Note: the PDK is modified. The flow below ran on IHP SG13G2 with a modified .lib file, in which the cells' delays, pin capacitances and power were randomly rescaled. The results are therefore not those of the original IHP SG13G2. The other PDK files (.lef, .gds, wire RC) are unchanged.

## src/rtl/bin2bcd_seq_if.sv

```systemverilog
// Start/busy/done handshake bundle between the calculator control FSM
// (master) and the binary-to-BCD converter (slave).
interface bin2bcd_seq_if #(
    parameter int BIN_W  = 27,
    parameter int DIGITS = 8
);
    logic                  start;
    logic [BIN_W-1:0]      bin;
    logic                  busy;
    logic                  done;
    logic [4*DIGITS-1:0]   bcd;
    logic                  ovf;

    // Requester side: launches conversions and consumes results.
    modport master (
        output start,
        output bin,
        input  busy,
        input  done,
        input  bcd,
        input  ovf
    );

    // Converter side.
    modport slave (
        input  start,
        input  bin,
        output busy,
        output done,
        output bcd,
        output ovf
    );
endinterface

```

## src/rtl/bin2bcd_seq.sv

```systemverilog
// Sequential binary-to-BCD converter (double dabble, one bit per clock).
// An accepted start captures the operand; BIN_W shift cycles later the
// packed BCD digits and the overflow flag are published with a one-cycle
// done pulse. Operands >= 10^DIGITS yield the operand mod 10^DIGITS with
// ovf set, because bits carried out of the top digit are simply dropped.
module bin2bcd_seq #(
    parameter int BIN_W  = 27,
    parameter int DIGITS = 8
) (
    input  logic         clock_i,
    input  logic         reset_i,   // asynchronous, active-low
    bin2bcd_seq_if.slave bus
);

    localparam int BCD_W = 4 * DIGITS;
    localparam int CNT_W = $clog2(BIN_W + 1);

    typedef enum logic {
        IDLE  = 1'b0,
        SHIFT = 1'b1
    } state_e;

    state_e             state_q, state_d;
    logic [BIN_W-1:0]   bin_q, bin_d;         // operand shift register
    logic [BCD_W-1:0]   scratch_q, scratch_d; // digits under construction
    logic               sticky_q, sticky_d;   // any bit lost off the top digit
    logic [CNT_W-1:0]   cnt_q, cnt_d;         // shifts remaining
    logic [BCD_W-1:0]   bcd_q, bcd_d;
    logic               ovf_q, ovf_d;
    logic               done_q, done_d;
    logic [BCD_W-1:0]   adj;                  // scratch after the add-3 step

    // Add-3 correction: each digit >= 5 gets +3, digits are independent.
    always_comb begin
        for (int i = 0; i < DIGITS; i++) begin
            adj[4*i +: 4] = scratch_q[4*i +: 4]
                          + ((scratch_q[4*i +: 4] >= 4'd5) ? 4'd3 : 4'd0);
        end
    end

    // Next-state and datapath control.
    always_comb begin
        // NOTE: every signal gets a default before the case so no path leaves it unassigned (which would infer a latch).
        state_d   = state_q;
        bin_d     = bin_q;
        scratch_d = scratch_q;
        sticky_d  = sticky_q;
        cnt_d     = cnt_q;
        bcd_d     = bcd_q;
        ovf_d     = ovf_q;
        done_d    = 1'b0;

        case (state_q)
            IDLE: begin
                if (bus.start) begin
                    state_d   = SHIFT;
                    bin_d     = bus.bin;
                    scratch_d = '0;
                    sticky_d  = 1'b0;
                    cnt_d     = CNT_W'(BIN_W);
                end
            end
            SHIFT: begin
                // {adj, bin_q} shifted left by one; the MSB of adj falls out.
                scratch_d = {adj[BCD_W-2:0], bin_q[BIN_W-1]};
                bin_d     = {bin_q[BIN_W-2:0], 1'b0};
                sticky_d  = sticky_q | adj[BCD_W-1];
                cnt_d     = cnt_q - 1'b1;
                if (cnt_q == CNT_W'(1)) begin
                    bcd_d   = scratch_d;
                    ovf_d   = sticky_d;
                    done_d  = 1'b1;
                    state_d = IDLE;
                end
            end
            default: state_d = IDLE;
        endcase
    end

    // State and datapath registers.
    always_ff @(posedge clock_i or negedge reset_i) begin
        // NOTE: the result registers are reset too, so a reset mid-conversion also clears the previously shown bcd.
        if (!reset_i) begin
            state_q   <= IDLE;
            bin_q     <= '0;
            scratch_q <= '0;
            sticky_q  <= 1'b0;
            cnt_q     <= '0;
            bcd_q     <= '0;
            ovf_q     <= 1'b0;
            done_q    <= 1'b0;
        end else begin
            // NOTE: non-blocking assignments so every register samples pre-edge values.
            state_q   <= state_d;
            bin_q     <= bin_d;
            scratch_q <= scratch_d;
            sticky_q  <= sticky_d;
            cnt_q     <= cnt_d;
            bcd_q     <= bcd_d;
            ovf_q     <= ovf_d;
            done_q    <= done_d;
        end
    end

    assign bus.busy = (state_q == SHIFT);
    assign bus.done = done_q;
    assign bus.bcd  = bcd_q;
    assign bus.ovf  = ovf_q;

endmodule

```

## src/flat_wrapper.sv

```systemverilog
// flat-port wrapper written by rule: the top's interface ports become plain ports
module bin2bcd_seq_flat 
#(
    parameter int BIN_W  = 27,
    parameter int DIGITS = 8
)
  (clock_i, reset_i, bus_start, bus_bin, bus_busy, bus_done, bus_bcd, bus_ovf);
  bin2bcd_seq_if #(.BIN_W(BIN_W), .DIGITS(DIGITS)) bus_i ();
  input  logic clock_i;
  input  logic reset_i;
  input wire logic [$bits(bus_i.start)-1:0] bus_start;
  input wire logic [$bits(bus_i.bin)-1:0] bus_bin;
  output wire logic [$bits(bus_i.busy)-1:0] bus_busy;
  output wire logic [$bits(bus_i.done)-1:0] bus_done;
  output wire logic [$bits(bus_i.bcd)-1:0] bus_bcd;
  output wire logic [$bits(bus_i.ovf)-1:0] bus_ovf;
  assign bus_i.start = bus_start;
  assign bus_i.bin = bus_bin;
  assign bus_busy = bus_i.busy;
  assign bus_done = bus_i.done;
  assign bus_bcd = bus_i.bcd;
  assign bus_ovf = bus_i.ovf;
  bin2bcd_seq #(.BIN_W(BIN_W), .DIGITS(DIGITS)) u_core (.clock_i(clock_i), .reset_i(reset_i), .bus(bus_i));
endmodule
```

## config.mk

```make
export PLATFORM = ihp-sg13g2
export DESIGN_NAME = bin2bcd_seq_flat
export DESIGN_NICKNAME = d
export VERILOG_FILES = /design/src/rtl/bin2bcd_seq_if.sv /design/src/rtl/bin2bcd_seq.sv /design/src/flat_wrapper.sv
export SDC_FILE = /design/constraint.sdc
export NUM_CORES = 1
export LEC_CHECK = 0
export BUFFER_PORTS_ARGS = -buffer_cell sg13g2_buf_1
export CORE_UTILIZATION = 50
export DETAILED_ROUTE_END_ITERATION = 10
export HOLD_SLACK_MARGIN = 0.06
export LIB_FILES = /design/modified/sg13g2_stdcell_typ_1p20V_25C.lib
export PLACE_DENSITY = 0.75
export SYNTH_ARGS = -nofsm -noshare
export SYNTH_HDL_FRONTEND = slang
export SYNTH_SLANG_ARGS = --single-unit
```

## constraint.sdc

```tcl
create_clock -name clock_i -period 1.37 [get_ports clock_i]
set_input_delay 0.3425 -clock clock_i [delete_from_list [all_inputs] [get_ports clock_i]]
set_output_delay 0.3425 -clock clock_i [all_outputs]
set_load 0.03 [all_outputs]
```

## ihp-sg13g2_excerpts/config.mk

```make
# Excerpt of ihp-sg13g2/config.mk
# The design's config.mk overrides what is set with ?=.
export DONT_USE_CELLS += \
sg13g2_lgcp_1 \
sg13g2_sighold \
sg13g2_slgcp_1 \
sg13g2_dfrbp_2
export MIN_ROUTING_LAYER    ?= Metal2
export MAX_ROUTING_LAYER    ?= Metal5
```

## ihp-sg13g2_excerpts/tech.lef

```lef
# Excerpt of ihp-sg13g2/lef/sg13g2_tech.lef
LAYER Metal1
  TYPE ROUTING ;
  DIRECTION HORIZONTAL ;
  PITCH 0.42 ;
  WIDTH 0.16 ;
END Metal1
LAYER Metal2
  TYPE ROUTING ;
  DIRECTION VERTICAL ;
  PITCH 0.48 ;
  WIDTH 0.20 ;
END Metal2
LAYER Metal3
  TYPE ROUTING ;
  DIRECTION HORIZONTAL ;
  PITCH 0.42 ;
  WIDTH 0.20 ;
END Metal3
LAYER Metal4
  TYPE ROUTING ;
  DIRECTION VERTICAL ;
  PITCH 0.48 ;
  WIDTH 0.20 ;
END Metal4
LAYER Metal5
  TYPE ROUTING ;
  DIRECTION HORIZONTAL ;
  PITCH 0.42 ;
  WIDTH 0.20 ;
END Metal5
# Excerpt of ihp-sg13g2/lef/sg13g2_stdcell.lef
SITE CoreSite
  CLASS CORE ;
  SIZE 0.48 BY 3.78 ;
END CoreSite
```

## ihp-sg13g2_excerpts/setRC.tcl

```tcl
# Excerpt of ihp-sg13g2/setRC.tcl
# kohm/um and pF/um, for estimates until the routed wires are extracted.
set_layer_rc -layer Metal2 -resistance 2.53519E-03 -capacitance 1.69121E-04
set_layer_rc -layer Metal3 -resistance 1.54329E-03 -capacitance 1.82832E-04
set_layer_rc -layer Metal4 -resistance 6.31424E-04 -capacitance 1.66454E-04
set_layer_rc -layer Metal5 -resistance 6.84051E-04 -capacitance 8.57431E-05
set_wire_rc -signal -resistance 2.07259E-03 -capacitance 1.73072E-04
set_wire_rc -clock -resistance 2.48603E-03 -capacitance 1.44812E-04
```

## ihp-sg13g2_excerpts/modified/cells.lib

```liberty
/* modified .lib (not the original values) */
/* An excerpt, not the whole library; the values are the modified ones that the flow read. Cells:
   for some kinds of gate, the type with the most instances after synthesis of the first run. It
   also covers part of the worst setup path after synthesis of the first run. Delay tables are given
   for some arcs of that path, cut to the rows and columns near its slews and loads. Of an arc's
   conditions, only those that set its delay on the path are kept. The other tables are samples, cut
   to their first index points. Other cells, attributes and tables are omitted. */
/* /design/modified/sg13g2_stdcell_typ_1p20V_25C.lib (modified) */
library (sg13g2_stdcell_typ_1p20V_25C) {
  delay_model : table_lookup;
  capacitive_load_unit (1,pf);
  leakage_power_unit : "1pW";
  time_unit : "1ns";
  voltage_unit : "1V";
  nom_voltage : 1.2;
  power_lut_template (POWER_7x7ds1) {
    variable_1 : input_transition_time;
    variable_2 : total_output_net_capacitance;
  }
  lu_table_template (TIMING_DELAY_7x7ds1) {
    variable_1 : input_net_transition;
    variable_2 : total_output_net_capacitance;
  }
  power_lut_template (passive_POWER_7x1ds1) {
    variable_1 : input_transition_time;
  }
  cell (sg13g2_a21o_1) {
    area : 12.7008;
    pin (X) {
      direction : "output";
      function : "((A1*A2)+B1)";
      max_capacitance : 0.3;
      timing () {
        related_pin : "B1";
        timing_sense : positive_unate;
        timing_type : combinational;
        when : "(A1 * !A2)";
        cell_rise (TIMING_DELAY_7x7ds1) {
          index_1 ("0.0186, 0.0966");
          index_2 ("0.001, 0.0234, 0.039");
          values ( \
            "0.03491, 0.0786601, 0.10722", \
            "0.0573861, 0.102166, 0.130815" \
          );
        }
      }
    }
    pin (A1) {
      direction : "input";
      capacitance : 0.00252735;
    }
    pin (A2) {
      direction : "input";
      capacitance : 0.00261083;
    }
    pin (B1) {
      direction : "input";
      capacitance : 0.00244742;
    }
  }
  cell (sg13g2_a21oi_1) {
    area : 9.072;
    cell_leakage_power : 192.321;
    pin (Y) {
      direction : "output";
      function : "!((A1*A2)+B1)";
      max_capacitance : 0.3;
    }
    pin (A1) {
      direction : "input";
      capacitance : 0.00280295;
    }
    pin (A2) {
      direction : "input";
      capacitance : 0.00283603;
    }
    pin (B1) {
      direction : "input";
      capacitance : 0.00267681;
    }
  }
  cell (sg13g2_and2_1) {
    area : 9.072;
    cell_leakage_power : 176.141;
    pin (X) {
      direction : "output";
      function : "(A*B)";
      max_capacitance : 0.3;
      timing () {
        related_pin : "B";
        timing_sense : positive_unate;
        timing_type : combinational;
        cell_rise (TIMING_DELAY_7x7ds1) {
          index_1 ("0.0186, 0.0966, 0.174");
          index_2 ("0.001, 0.0234");
          values ( \
            "0.0552742, 0.108971", \
            "0.07939, 0.133703", \
            "0.0958308, 0.151078" \
          );
        }
      }
    }
    pin (A) {
      direction : "input";
      capacitance : 0.00312735;
    }
    pin (B) {
      direction : "input";
      capacitance : 0.00311943;
    }
  }
  cell (sg13g2_buf_1) {
    area : 7.2576;
    cell_leakage_power : 122.452;
    pin (X) {
      direction : "output";
      function : "A";
      max_capacitance : 0.3;
    }
    pin (A) {
      direction : "input";
      capacitance : 0.00242183;
    }
  }
  cell (sg13g2_buf_2) {
    area : 9.072;
    pin (X) {
      direction : "output";
      function : "A";
      max_capacitance : 0.6;
      timing () {
        related_pin : "A";
        timing_sense : positive_unate;
        timing_type : combinational;
        cell_rise (TIMING_DELAY_7x7ds1) {
          index_1 ("0.0186, 0.0966, 0.174");
          index_2 ("0.001, 0.0468, 0.078");
          values ( \
            "0.0549469, 0.123678, 0.166568", \
            "0.0916382, 0.161429, 0.204271", \
            "0.115378, 0.18662, 0.229529" \
          );
        }
        cell_fall (TIMING_DELAY_7x7ds1) {
          index_1 ("0.0186, 0.0966");
          index_2 ("0.001, 0.0468");
          values ( \
            "0.0598267, 0.120117", \
            "0.0953821, 0.156946" \
          );
        }
      }
    }
    pin (A) {
      direction : "input";
      capacitance : 0.00280261;
    }
  }
  cell (sg13g2_dfrbpq_1) {
    area : 48.9888;
    cell_leakage_power : 699.407;
    pin (Q) {
      direction : "output";
      function : "IQ";
      max_capacitance : 0.3;
      timing () {
        related_pin : "CLK";
        timing_sense : non_unate;
        timing_type : rising_edge;
        cell_rise (TIMING_DELAY_7x7ds1) {
          index_1 ("0.0186, 0.0966, 0.174");
          index_2 ("0.001, 0.0234");
          values ( \
            "0.112545, 0.15952", \
            "0.139596, 0.186985", \
            "0.158077, 0.20538" \
          );
        }
      }
    }
    pin (CLK) {
      direction : "input";
      capacitance : 0.00265889;
      internal_power () {
        rise_power (passive_POWER_7x1ds1) {
          index_1 ("0.0186, 0.0966, 0.174");
          values ( \
            "0.0102735, 0.00991427, 0.00993882" \
          );
        }
      }
    }
    pin (D) {
      direction : "input";
      capacitance : 0.00136284;
    }
    pin (RESET_B) {
      direction : "input";
      capacitance : 0.00488319;
    }
    ff (IQ,IQN) {
      clear : "RESET_B'";
      clocked_on : "CLK";
      next_state : "D";
    }
  }
  cell (sg13g2_inv_1) {
    area : 5.4432;
    cell_leakage_power : 110.886;
    pin (Y) {
      direction : "output";
      function : "!(A)";
      max_capacitance : 0.3;
      timing () {
        related_pin : "A";
        timing_sense : negative_unate;
        timing_type : combinational;
        cell_rise (TIMING_DELAY_7x7ds1) {
          index_1 ("0.0186, 0.0966, 0.174");
          index_2 ("0.001, 0.0234");
          values ( \
            "0.0193308, 0.0798031", \
            "0.0374434, 0.119736", \
            "0.0464917, 0.151368" \
          );
        }
      }
    }
    pin (A) {
      direction : "input";
      capacitance : 0.00341227;
    }
  }
  cell (sg13g2_mux2_1) {
    area : 18.144;
    cell_leakage_power : 337.484;
    pin (X) {
      direction : "output";
      function : "(!S*A0)+(S*A1)";
      max_capacitance : 0.3;
      timing () {
        related_pin : "A0";
        timing_sense : positive_unate;
        timing_type : combinational;
        cell_rise (TIMING_DELAY_7x7ds1) {
          index_1 ("0.0186, 0.0966");
          index_2 ("0.001, 0.0234");
          values ( \
            "0.0754296, 0.142855", \
            "0.109336, 0.177079" \
          );
        }
      }
    }
    pin (A0) {
      direction : "input";
      capacitance : 0.00330885;
    }
    pin (A1) {
      direction : "input";
      capacitance : 0.00343269;
    }
    pin (S) {
      direction : "input";
      capacitance : 0.00600987;
    }
  }
  cell (sg13g2_nand2_1) {
    area : 7.2576;
    cell_leakage_power : 87.7452;
    pin (Y) {
      direction : "output";
      function : "!(A*B)";
      max_capacitance : 0.3;
      timing () {
        related_pin : "A";
        timing_sense : negative_unate;
        timing_type : combinational;
        cell_rise (TIMING_DELAY_7x7ds1) {
          index_1 ("0.0186, 0.0966, 0.174");
          index_2 ("0.001, 0.0234");
          values ( \
            "0.0140852, 0.0538534", \
            "0.0270975, 0.0802981", \
            "0.0335912, 0.101251" \
          );
        }
      }
      internal_power () {
        related_pin : "B";
        rise_power (POWER_7x7ds1) {
          index_1 ("0.0186, 0.0966");
          index_2 ("0.001, 0.0234, 0.039");
          values ( \
            "0.00216751, 0.00233145, 0.00230402", \
            "0.001998, 0.00218019, 0.00218596" \
          );
        }
      }
    }
    pin (A) {
      direction : "input";
      capacitance : 0.00271277;
    }
    pin (B) {
      direction : "input";
      capacitance : 0.00279943;
    }
  }
  cell (sg13g2_nor2_1) {
    area : 7.2576;
    cell_leakage_power : 132.678;
    pin (Y) {
      direction : "output";
      function : "!(A+B)";
      max_capacitance : 0.3;
      timing () {
        related_pin : "B";
        timing_sense : negative_unate;
        timing_type : combinational;
        cell_rise (TIMING_DELAY_7x7ds1) {
          index_1 ("0.0186, 0.0966");
          index_2 ("0.001, 0.0234");
          values ( \
            "0.0212662, 0.10073", \
            "0.034991, 0.121913" \
          );
        }
      }
    }
    pin (A) {
      direction : "input";
      capacitance : 0.00291905;
    }
    pin (B) {
      direction : "input";
      capacitance : 0.0028023;
    }
  }
  cell (sg13g2_o21ai_1) {
    area : 9.072;
    cell_leakage_power : 148.169;
    pin (Y) {
      direction : "output";
      function : "!((A1+A2)*B1)";
      max_capacitance : 0.3;
      timing () {
        related_pin : "A1";
        timing_sense : negative_unate;
        timing_type : combinational;
        cell_rise (TIMING_DELAY_7x7ds1) {
          index_1 ("0.0186, 0.0966, 0.174");
          index_2 ("0.001, 0.0234");
          values ( \
            "0.0401049, 0.134176", \
            "0.057209, 0.153619", \
            "0.0683304, 0.170259" \
          );
        }
      }
      internal_power () {
        related_pin : "B1";
        rise_power (POWER_7x7ds1) {
          index_1 ("0.0186, 0.0966, 0.174");
          index_2 ("0.001, 0.0234, 0.039");
          values ( \
            "0.00131187, 0.00170969, 0.00170378", \
            "0.00119306, 0.00152686, 0.00155704", \
            "0.00130792, 0.0014148, 0.00152043" \
          );
        }
      }
    }
    pin (A1) {
      direction : "input";
      capacitance : 0.00310183;
    }
    pin (A2) {
      direction : "input";
      capacitance : 0.00307335;
    }
    pin (B1) {
      direction : "input";
      capacitance : 0.00295286;
    }
  }
  cell (sg13g2_or2_1) {
    area : 9.072;
    cell_leakage_power : 173.491;
    pin (X) {
      direction : "output";
      function : "(A+B)";
      max_capacitance : 0.3;
      timing () {
        related_pin : "A";
        timing_sense : positive_unate;
        timing_type : combinational;
        cell_rise (TIMING_DELAY_7x7ds1) {
          index_1 ("0.0186, 0.0966");
          index_2 ("0.001, 0.0234, 0.039");
          values ( \
            "0.0484754, 0.105213, 0.142566", \
            "0.0804361, 0.137624, 0.175022" \
          );
        }
      }
    }
    pin (A) {
      direction : "input";
      capacitance : 0.00209844;
    }
    pin (B) {
      direction : "input";
      capacitance : 0.00195255;
    }
  }
  cell (sg13g2_xnor2_1) {
    area : 14.5152;
    cell_leakage_power : 286.307;
    pin (Y) {
      direction : "output";
      function : "!(A^B)";
      max_capacitance : 0.3;
      timing () {
        related_pin : "A";
        timing_sense : non_unate;
        timing_type : combinational;
        cell_rise (TIMING_DELAY_7x7ds1) {
          index_1 ("0.0186, 0.0966");
          index_2 ("0.001, 0.0234");
          values ( \
            "0.041341, 0.141675", \
            "0.0622727, 0.166123" \
          );
        }
      }
    }
    pin (A) {
      direction : "input";
      capacitance : 0.00466609;
    }
    pin (B) {
      direction : "input";
      capacitance : 0.0042233;
    }
  }
}
```

(results with the modified .lib)
* The excerpt's cells in the synthesized netlist of the first run
Cells by type:
- dfrbpq_1 | count 100, total area 4898.9 µm²
- o21ai_1 | count 95, total area 861.8 µm²
- nand2_1 | count 79, total area 573.4 µm²
- a21oi_1 | count 43, total area 390.1 µm²
- and2_1 | count 36, total area 326.6 µm²
- buf_1 | count 28, total area 203.2 µm²
- nor2_1 | count 27, total area 196.0 µm²
- mux2_1 | count 17, total area 308.4 µm²
- inv_1 | count 15, total area 81.6 µm²
- a21o_1 | count 11, total area 139.7 µm²
- xnor2_1 | count 9, total area 130.6 µm²
- buf_2 | count 9, total area 81.6 µm²
- or2_1 | count 1, total area 9.1 µm²
- types not in the excerpt (12) | count 62, total area 645.7 µm²
- all cells | count 532, total area 8846.8 µm²

* Cell delays on the worst setup path before layout of the first run
Ideal clock, no wire load.
Launch: kind input-to-reg, input arrival 0.3425 ns
Arcs:
- buf_2 | arc A -> X, edge in and out fall -> fall, input slew 0.0000 ns, fanout 7, load 0.0226 pF, arc delay 0.0797 ns
- nor2_1 | arc B -> Y, edge in and out fall -> rise, input slew 0.0457 ns, fanout 6, load 0.0163 pF, arc delay 0.0822 ns
- buf_2 | arc A -> X, edge in and out rise -> rise, input slew 0.0917 ns, fanout 10, load 0.0304 pF, arc delay 0.1342 ns
- and2_1 | arc B -> X, edge in and out rise -> rise, input slew 0.0723 ns, fanout 1, load 0.0025 pF, arc delay 0.0755 ns
- a21o_1 | arc B1 -> X, edge in and out rise -> rise, input slew 0.0217 ns, fanout 1, load 0.0014 pF, arc delay 0.0365 ns
End of the path: arrival 0.7506 ns, required time 1.2876 ns, slack 0.5370 ns

(results with the modified .lib)
==> results.tsv, run 1 <==
stage	metric	value	unit
placement	post-DP HPWL	11.2	mm
yosys	Syn Area/Cell	16.6	µm²
clock_network	# resized after CTS	0	
global_route	first-pass GRT wire length	24.4	mm
detailed_routing	DRC Markers	0	
final_layout	# fillers	926	
setup_path	crit path launch type	flop	
clock_network	CTS clock-pin slew for the worst setup and hold paths	0.04	ns
detailed_routing	DRT antenna net count	0	
global_route	Metal2 GRT Util	18.0	%
timing	Fmax	830	MHz
setup_path	Arr. time, crit path	0.86	ns
clock_network	Post-CTS Setup Bufs	0	
final_layout	Inserted Diodes	0	
floorplan	starting density of the core	52.0	%
timing	Setup TNS	0	ns
detailed_routing	DR pass1 iterations	4	
yosys	FF+latch count, synth	100	
global_route	GR Util Metal3	11.8	%
run	number of max-cap violations	0	
floorplan	Die Wd	168	µm
global_route	GR peak layer	Metal2	
floorplan	# IOs	65	
detailed_routing	initial DRC count	217	
timing	max-fanout violation count	1	
final_layout	Reg area	0.00490	mm²
placement	Port Buffers	64	
timing	RSZ-0062 raised after global routing	false	
global_route	GRT overflow	0	
yosys	Yosys warnings	1	
detailed_routing	DRT Wirelength	14.6	mm
clock_network	Bufs on Longest Clock Path	2	
final_layout	Post-Route Utilization	58.5	%
timing	period utilization	87.9	%
timing	fin. max-slew vios	0	
timing	Slew @ Worst Pin	0.274	ns
detailed_routing	Vias per Instance	6.04	
clock_network	clk sink count	100	
clock_network	Num CTS Buffers	17	
placement	GPL Wtd Cong	0.504	
floorplan	Well Taps	0	
timing	final setup skew	0.00302	ns
clock_network	CTS Hold Bufs	0	
yosys	Syn Inst Count	532	
clock_network	worst skew pair latency	0.34	ns
final_layout	fin nets	668	
timing	Slew headroom	89.1	%
final_layout	Area Growth Syn to Fin	12.5	%
pwr	Max VDD drop	0.0170	V
clock_network	H-tree lvl count	4	
setup_path	crit-path max FO	7	
clock_network	CTS tree	done	
pwr	cell area power density	1050	mW/mm²
final_layout	proportion of layout cells with a drive suffix above 1	6.79	%
yosys	post-synth design cell area	0.00885	mm²
outcome	failing checks	max-fanout violations	
timing	fin crit period	1.20	ns
global_route	vias in the first global route	4088	
floorplan	Die H	168	µm
floorplan	total core area	0.0170	mm²
floorplan	num rows	34	
global_route	GRT Metal4 Usage	0	%
setup_path	WP data required	1.03	ns
timing	count of final setup violators	0	
timing	Fin. Hold Viols	0	
final_layout	Multi-input gate area	0.00345	mm²
pwr	Pleak	0.889	µW
yosys	synth unique cells	25	
clock_network	Root Driver	buf_4	
global_route	initial antenna violation count	0	
detailed_routing	Via Count	3911	
outcome	run status	finished with violations	
yosys	register area share after synthesis	55.4	%
global_route	largest net degree at the start of global routing	17	
setup_path	class of the most critical setup path	flop to output pin	
hold_path	HP Class	primary input to flop	
yosys	Post-Syn Nets	562	
global_route	total track usage	7.29	%
floorplan	full die area	0.0282	mm²
setup_path	CP Capture Type	output pin	
detailed_routing	WL per Instance	22.5	µm
-- layout make-up --
| cell class | instances | share of cell area (%) |
|---|---|---|
| Clock buffer | 29 | 5.03 |
| Inverter | 17 | 1.00 |
| Multi-Input combinational cell | 373 | 34.7 |
| Sequential cell | 100 | 49.2 |
| Timing Repair Buffer | 129 | 10.1 |
-- state kept, by name (all words and copies together) (netlist names) --
name              count
u_core.bin_q         27
u_core.bus.ovf        1
u_core.bus.bcd       32
u_core.cnt_q          5
u_core.bus.done       1
u_core.scratch_q     32
u_core.sticky_q       1
u_core.bus.busy       1
-- metrics by stage --
| step | setup slack, ns | instance area (µm²) | total power, µW | instances | hold WS (ns) |
|---|---|---|---|---|---|
| after floorplan | 0.537 | 8850 | 7810 | 532 | 0.177 |
| after detailed placement | 0.173 | 9450 | 8630 | 619 | 0.183 |
| after global routing | 0.0722 | 9960 | 11100 | 648 | 0.0937 |
| after CTS | 0.145 | 9960 | 10500 | 648 | 0.111 |
| after global placement | 0.327 | 9430 | 8490 | 616 | 0.179 |
| final | 0.165 | 9960 | 10400 | 648 | 0.124 |
-- per-layer routing --
layer / vias to the layer above / share of wire [%] / routed length (µm)
Metal1: 2082 / - / -
Metal2: 1764 / 51 / 7460
Metal3: 65 / 47 / 6820
Metal4: 0 / 2.3 / 335
Metal5: - / 0 / 0
-- critical path, stage by stage, from the launching register on --
cell and delay (ns):
dfrbpq_1 0.17, buf_1 0.17, buf_1 0.18
-- cell families after synthesis --
family / count (synthesis) / share of synthesized area (%)
AOI/OAI and AO/OA: 155 / 16.5
DFF: 100 / 55.4
and+or+nand+nor: 192 / 17.6
muxes: 17 / 3.49
buffers and inverters: 59 / 5.62
xor gates and xnor gates: 9 / 1.48
-- synth_stat cells --
library cell | instances | area [µm²]
a21o_1 | 11 | 140
a21oi_1 | 43 | 390
a22oi_1 | 6 | 65.1
and2_1 | 36 | 327
buf_1 | 28 | 203
buf_16 | 1 | 45.4
buf_2 | 9 | 81.6
buf_4 | 3 | 43.5
buf_8 | 1 | 23.6
dfrbpq_1 | 100 | 4900
inv_1 | 15 | 81.6
inv_2 | 1 | 7.26
inv_4 | 1 | 10.9
mux2_1 | 17 | 308
nand2_1 | 79 | 573
nand2b_1 | 7 | 63.5
nand3_1 | 14 | 127
nand3b_1 | 1 | 12.7
nand4_1 | 1 | 10.9
nor2_1 | 27 | 196
nor2b_1 | 8 | 72.6
nor3_1 | 18 | 163
o21ai_1 | 95 | 862
or2_1 | 1 | 9.07
xnor2_1 | 9 | 131
-- worst paths after layout --
kind	start	to	slack [ns]	cells past startpoint
min in group asynchronous	reset_i	u_core.bin_q[21]	0.36	1
worst max-delay path	u_core.bus.busy	bus_busy	0.17	2
worst min register to register	u_core.bus.bcd[18]	u_core.bus.bcd[18]	0.19	2
worst min-delay path	bus_bin[0]	u_core.bin_q[0]	0.12	3
worst max register to register	u_core.bus.busy	u_core.bus.bcd[21]	0.40	6
max in group asynchronous	reset_i	u_core.bus.bcd[3]	0.55	4
-- placed cells by master (no fill, tap or decap), types with 6 or more instances in the layout --
master and instances:
buf_1 116, dfrbpq_1 100, o21ai_1 95, nand2_1 79, a21oi_1 43, and2_1 36, nor2_1 27, buf_2 20
nor3_1 18, buf_8 18, mux2_1 17, inv_1 15, nand3_1 14, a21o_1 11, xnor2_1 9, nor2b_1 8
nand2b_1 7, a22oi_1 6
-- report_power, final --
group | internal [µW] | switching (µW)
registers | 5200 | 578
logic | 1080 | 1720
clock network | 1130 | 723
Note: power is estimated with default switching activity, not from simulation.
==> run 2: changes to the inputs <==
--- a/config.mk
+++ b/config.mk
@@ -11,6 +11,7 @@
 export HOLD_SLACK_MARGIN = 0.06
 export LIB_FILES = /design/modified/sg13g2_stdcell_typ_1p20V_25C.lib
 export PLACE_DENSITY = 0.75
+export SLEW_MARGIN = 20
 export SYNTH_ARGS = -nofsm -noshare
 export SYNTH_HDL_FRONTEND = slang
 export SYNTH_SLANG_ARGS = --single-unit
==> constraint.sdc (replaced) <==
create_clock -name clock_i -period 1.4 [get_ports clock_i]
set_input_delay 0.35 -clock clock_i [delete_from_list [all_inputs] [get_ports clock_i]]
set_output_delay 0.35 -clock clock_i [all_outputs]
set_load 0.03 [all_outputs]
(results with the modified .lib)
==> results.tsv, run 2 (synthesis gave the netlist of run 1 again) <==
stage	metric	value	unit	change
clock_network	CTS clock-pin slew for the worst setup and hold paths	0.04	ns	about the same
setup_path	class of the most critical setup path	flop to output pin		
detailed_routing	initial DRC count	234		+7.8%
pwr	Pleak	0.895	µW	+0.68%
timing	Fin. Hold Viols	0		unchanged
global_route	total track usage	7.41	%	+0.12 points
timing	Slew @ Worst Pin	0.393	ns	+0.119 ns
detailed_routing	DRT antenna net count	0		unchanged
timing	fin crit period	1.18	ns	
clock_network	# resized after CTS	0		unchanged
timing	Slew headroom	84.3	%	-4.7 points
clock_network	Post-CTS Setup Bufs	0		unchanged
floorplan	Die H	168	µm	unchanged
clock_network	worst skew pair latency	0.34	ns	about the same
clock_network	Num CTS Buffers	17		unchanged
detailed_routing	DRT Wirelength	15.0	mm	+3.0%
final_layout	fin nets	673		+0.75%
floorplan	Die Wd	168	µm	unchanged
pwr	cell area power density	1030	mW/mm²	-1.7%
clock_network	Bufs on Longest Clock Path	2		unchanged
final_layout	Multi-input gate area	0.00345	mm²	unchanged
outcome	run status	finished with violations		
final_layout	design area	0.00995	mm²	about the same
timing	final setup skew	0.00959	ns	+0.00657 ns
final_layout	# fillers	897		-3.1%
floorplan	starting density of the core	52.0	%	unchanged
setup_path	crit-path max FO	7		unchanged
clock_network	CTS tree	done		
final_layout	Area Growth Syn to Fin	12.5	%	about the same
clock_network	Root Driver	buf_4		
placement	post-DP HPWL	11.5	mm	+2.2%
outcome	failing checks	max-fanout violations		
hold_path	HP Class	primary input to flop		
clock_network	clk sink count	100		unchanged
floorplan	full die area	0.0282	mm²	unchanged
timing	Setup TNS	0	ns	unchanged
final_layout	proportion of layout cells with a drive suffix above 1	6.58	%	-0.21 points
final_layout	most common cell after layout, fill and taps aside	buf_1		
run	number of max-cap violations	0		unchanged
global_route	initial antenna violation count	0		unchanged
detailed_routing	Vias per Instance	6.10		+1.0%
timing	RSZ-0062 raised after global routing	false		
placement	Port Buffers	64		unchanged
global_route	vias in the first global route	3959		-3.2%
timing	period utilization	84.4	%	
global_route	GRT overflow	0		unchanged
floorplan	Well Taps	0		unchanged
clock_network	H-tree lvl count	4		unchanged
global_route	first-pass GRT wire length	24.6	mm	+1.0%
clock_network	CTS Hold Bufs	0		unchanged
pwr	overall power	10200	µW	-1.8%
timing	Fmax	847	MHz	
detailed_routing	DRC Markers	0		unchanged
detailed_routing	Via Count	3982		+1.8%
pwr	Max VDD drop	0.00970	V	-43%
placement	GPL Wtd Cong	0.506		+0.38%
floorplan	num rows	34		unchanged
placement	DP Area	0.00945	mm²	about the same
setup_path	Arr. time, crit path	0.83	ns	-0.03 ns
setup_path	crit path launch type	flop		
floorplan	# IOs	65		unchanged
final_layout	Post-Route Utilization	58.4	%	about the same
detailed_routing	WL per Instance	23.0	µm	+2.2%
detailed_routing	DR pass1 iterations	4		unchanged
final_layout	commonest cells after routing, fill and taps aside	buf_1, dfrbpq_1, o21ai_1, nand2_1, a21oi_1		
floorplan	total core area	0.0170	mm²	unchanged
timing	max-fanout violation count	1		unchanged
final_layout	Reg area	0.00490	mm²	unchanged
setup_path	CP Capture Type	output pin		
global_route	largest net degree at the start of global routing	17		unchanged
final_layout	Inserted Diodes	0		unchanged
timing	fin. max-slew vios	0		unchanged
timing	count of final setup violators	0		unchanged
setup_path	WP data required	1.05	ns	+0.02 ns
run 2: cell types whose count changed in the layout (fill, tap and decap cells not counted):
cell   change
buf_4      -2
buf_1      +6
buf_2      +3
buf_8      -2
run 2: report_power, final:
| part | internal (µW) | total, µW | switching, µW |
|---|---|---|---|
| combinational | 1060 | 2770 | 1710 |
| sequential | 5090 | 5660 | 577 |
| clock | 1110 | 1820 | 709 |
| total | 7250 | 10200 | 2990 |
run 2: worst paths after layout:
kind	from	to	slack, ns	cells past startpoint
max	u_core.bus.busy	bus_busy	0.22	2
min	bus_bin[0]	u_core.bin_q[0]	0.14	3
max reg2reg	u_core.bus.busy	u_core.bin_q[7]	0.36	6
min reg2reg	u_core.bus.bcd[21]	u_core.bus.bcd[21]	0.19	2
max in group asynchronous	reset_i	u_core.bin_q[1]	0.75	3
min in group asynchronous	reset_i	u_core.bus.bcd[8]	0.35	2
run 2: metal layers:
| layer | wire [µm] | part of all wire (%) | global-route usage [%] | up-vias |
|---|---|---|---|---|
| Metal4 | 310 | 2.1 | 0 | 0 |
| Metal5 | 0 | 0 | 0 | - |
| Metal2 | 7910 | 53 | 18.5 | 1811 |
| Metal1 | - | - | - | 2101 |
| Metal3 | 6830 | 45 | 11.9 | 70 |
run 2: critical path: stages (launching register included):
cell and delay (ns):
dfrbpq_1 0.16, buf_1 0.16, buf_1 0.18
run 2: per-stage QoR:
step,std cells,hold slack [ns],setup slack (ns)
CTS,653,0.124,0.193
finish,653,0.138,0.219
detailed placement,624,0.183,0.351
floorplan,532,0.177,0.559
global placement,624,0.179,0.355
global route,653,0.114,0.125
run 2: final cells by class:
class / instances / area share (%)
multi-input cells: 373 / 34.7
flip-flops and latches: 100 / 49.2
inverters: 17 / 1.00
repair buffers: 134 / 10.0
clock buffers: 29 / 5.03
==> run 3: changes to the inputs <==
--- a/config.mk
+++ b/config.mk
@@ -10,7 +10,7 @@
 export DETAILED_ROUTE_END_ITERATION = 10
 export HOLD_SLACK_MARGIN = 0.06
 export LIB_FILES = /design/modified/sg13g2_stdcell_typ_1p20V_25C.lib
-export PLACE_DENSITY = 0.75
+export PLACE_DENSITY = 0.78
 export SLEW_MARGIN = 20
 export SYNTH_ARGS = -nofsm -noshare
 export SYNTH_HDL_FRONTEND = slang
==> constraint.sdc (replaced) <==
create_clock -name clock_i -period 1 [get_ports clock_i]
set_input_delay 0.25 -clock clock_i [delete_from_list [all_inputs] [get_ports clock_i]]
set_output_delay 0.25 -clock clock_i [all_outputs]
set_load 0.03 [all_outputs]
(results with the modified .lib)
==> results.tsv, run 3 (synthesis gave the netlist of run 1 again) <==
stage	metric	value	unit	change
outcome	run status	finished with violations		
outcome	failing checks	max-fanout violations		
placement	post-DP HPWL	11.4	mm	-0.65%
setup_path	class of the most critical setup path	flop to output pin		
final_layout	Multi-input gate area	0.00345	mm²	unchanged
clock_network	clk sink count	100		unchanged
timing	Fin. Hold Viols	0		unchanged
setup_path	CP Capture Type	output pin		
global_route	GRT Metal4 Usage	0	%	unchanged
placement	GPL Wtd Cong	0.503		-0.57%
global_route	vias in the first global route	4104		+3.7%
floorplan	Die H	168	µm	unchanged
timing	fin. max-slew vios	0		unchanged
setup_path	critical path's largest stage delay	0.17	ns	about the same
setup_path	worst-path cell chain	buf_8 -> buf_4		
setup_path	Arr. time, crit path	0.69	ns	-0.14 ns
floorplan	num rows	34		unchanged
detailed_routing	DRC Markers	0		unchanged
global_route	Metal2 GRT Util	19.0	%	+0.52 points
setup_path	crit-path max FO	7		unchanged
clock_network	CTS clock-pin slew for the worst setup and hold paths	0.04	ns	about the same
timing	RSZ-0062 raised after global routing	false		
clock_network	worst skew pair latency	0.34	ns	about the same
placement	post-placement cell count	628		+0.64%
timing	Slew headroom	90.2	%	+5.8 points
timing	period utilization	94.1	%	
pwr	overall power	14500	µW	+42%
clock_network	H-tree lvl count	4		unchanged
final_layout	# fillers	883		-1.6%
final_layout	design area	0.0102	mm²	+2.4%
setup_path	crit path launch type	flop		
placement	Port Buffers	64		unchanged
clock_network	Num CTS Buffers	17		unchanged
final_layout	fin nets	680		+1.0%
timing	fin crit period	0.941	ns	
final_layout	proportion of layout cells with a drive suffix above 1	8.33	%	+1.7 points
clock_network	Bufs on Longest Clock Path	2		unchanged
hold_path	HP Class	primary input to flop		
global_route	initial antenna violation count	0		unchanged
setup_path	CP max-delay cell	dfrbpq_2		
detailed_routing	initial DRC count	176		-25%
detailed_routing	WL per Instance	22.8	µm	-1.0%
timing	Slew @ Worst Pin	0.246	ns	-0.146 ns
floorplan	full die area	0.0282	mm²	unchanged
global_route	GR peak layer	Metal2		
run	number of max-cap violations	0		unchanged
global_route	GRT overflow	0		unchanged
final_layout	Reg area	0.00490	mm²	about the same
timing	Fmax	1060	MHz	
timing	Setup TNS	0	ns	unchanged
global_route	GR Util Metal3	11.9	%	+0.025 points
detailed_routing	Vias per Instance	6.04		-0.91%
clock_network	CTS tree	done		
placement	DP Area	0.00963	mm²	+1.9%
detailed_routing	DR pass1 iterations	4		unchanged
pwr	Pleak	0.874	µW	-2.4%
detailed_routing	DRT Wirelength	15.0	mm	about the same
pwr	cell area power density	1420	mW/mm²	+38%
timing	hold_ws	0.0896	ns	-0.0485 ns
final_layout	most common cell after layout, fill and taps aside	buf_1		
floorplan	# IOs	65		unchanged
global_route	first-pass GRT wire length	25.1	mm	+1.8%
timing	max-fanout violation count	1		unchanged
final_layout	Non-Filler Instances	660		+1.1%
clock_network	Root Driver	buf_4		
global_route	largest net degree at the start of global routing	17		unchanged
final_layout	commonest cells after routing, fill and taps aside	buf_1, dfrbpq_1, o21ai_1, nand2_1, a21oi_1		
global_route	total track usage	7.53	%	+0.12 points
pwr	Max VDD drop	0.0183	V	+88%
timing	final setup skew	0.00300	ns	-0.00659 ns
floorplan	starting density of the core	52.0	%	unchanged
final_layout	Inserted Diodes	0		unchanged
timing	count of final setup violators	0		unchanged
final_layout	Area Growth Syn to Fin	15.2	%	
setup_path	WP data required	0.75	ns	-0.30 ns
detailed_routing	Via Count	3988		+0.15%
floorplan	Die Wd	168	µm	unchanged
floorplan	total core area	0.0170	mm²	unchanged
floorplan	Well Taps	0		unchanged
detailed_routing	DRT antenna net count	0		unchanged
run 3: cell count changes in the layout (fill, tap and decap cells not counted):
cell	previous run	this run
buf_1	122	116
buf_2	23	21
buf_4	2	6
buf_8	16	25
dfrbpq_1	100	99
dfrbpq_2	0	1
dlygate4sd3_1	0	2
run 3: final cells by class:
cell class	count	share of cell area, %
Inverter	17	0.979
Sequential cell	100	48.1
Clock buffer	29	4.91
Multi-Input combinational cell	373	33.9
Timing Repair Buffer	141	12.2
run 3: what timing repair did:
item	CTS	global route
gates resized for setup	4	1
hold buffers	1	1
setup buffers	0	1
pin swaps	0	0
cloned	0	0
hold endpoints to repair	1	1
endpoints found under the setup margin	1	1
run 3: critical path: cells and delay by family (launching register included):
family | cells | cell delay (ns)
buffers and inverters | 2 | 0.19
flip-flops | 1 | 0.17
run 3: worst paths after layout:
| path | from | end | slack (ns) | depth (start not counted) |
|---|---|---|---|---|
| setup / recovery | u_core.bus.busy | bus_busy | 0.06 | 2 |
| hold / removal | bus_bin[2] | u_core.bin_q[2] | 0.09 | 4 |
| setup reg to reg | u_core.bus.busy | u_core.bin_q[25] | 0.14 | 5 |
| hold reg to reg | u_core.bus.bcd[11] | u_core.bus.bcd[11] | 0.19 | 2 |
| max in group asynchronous | reset_i | u_core.bin_q[8] | 0.56 | 4 |
| min in group asynchronous | reset_i | u_core.bus.bcd[1] | 0.23 | 3 |
run 3: per-stage QoR:
step	util (%)	worst slack (ns)
2_1_floorplan	-	0.171
3_3_place_gp	56.5	0.0793
3_5_place_dp	56.5	0.0379
4_1_cts	59.7	0.0340
5_1_grt	59.9	0.00623
6_report	59.9	0.0587
run 3: routing by layer:
metal	part of all wire (%)	wire, µm
Metal5	0.19	28
Metal3	44	6690
Metal2	53	7950
Metal4	2.5	373
run 3: where the power goes:
group / total [µW] / switching [µW] / internal [µW]
Clock: 2550 / 1000 / 1550
Sequential: 7960 / 824 / 7130
Combinational: 4010 / 2400 / 1610
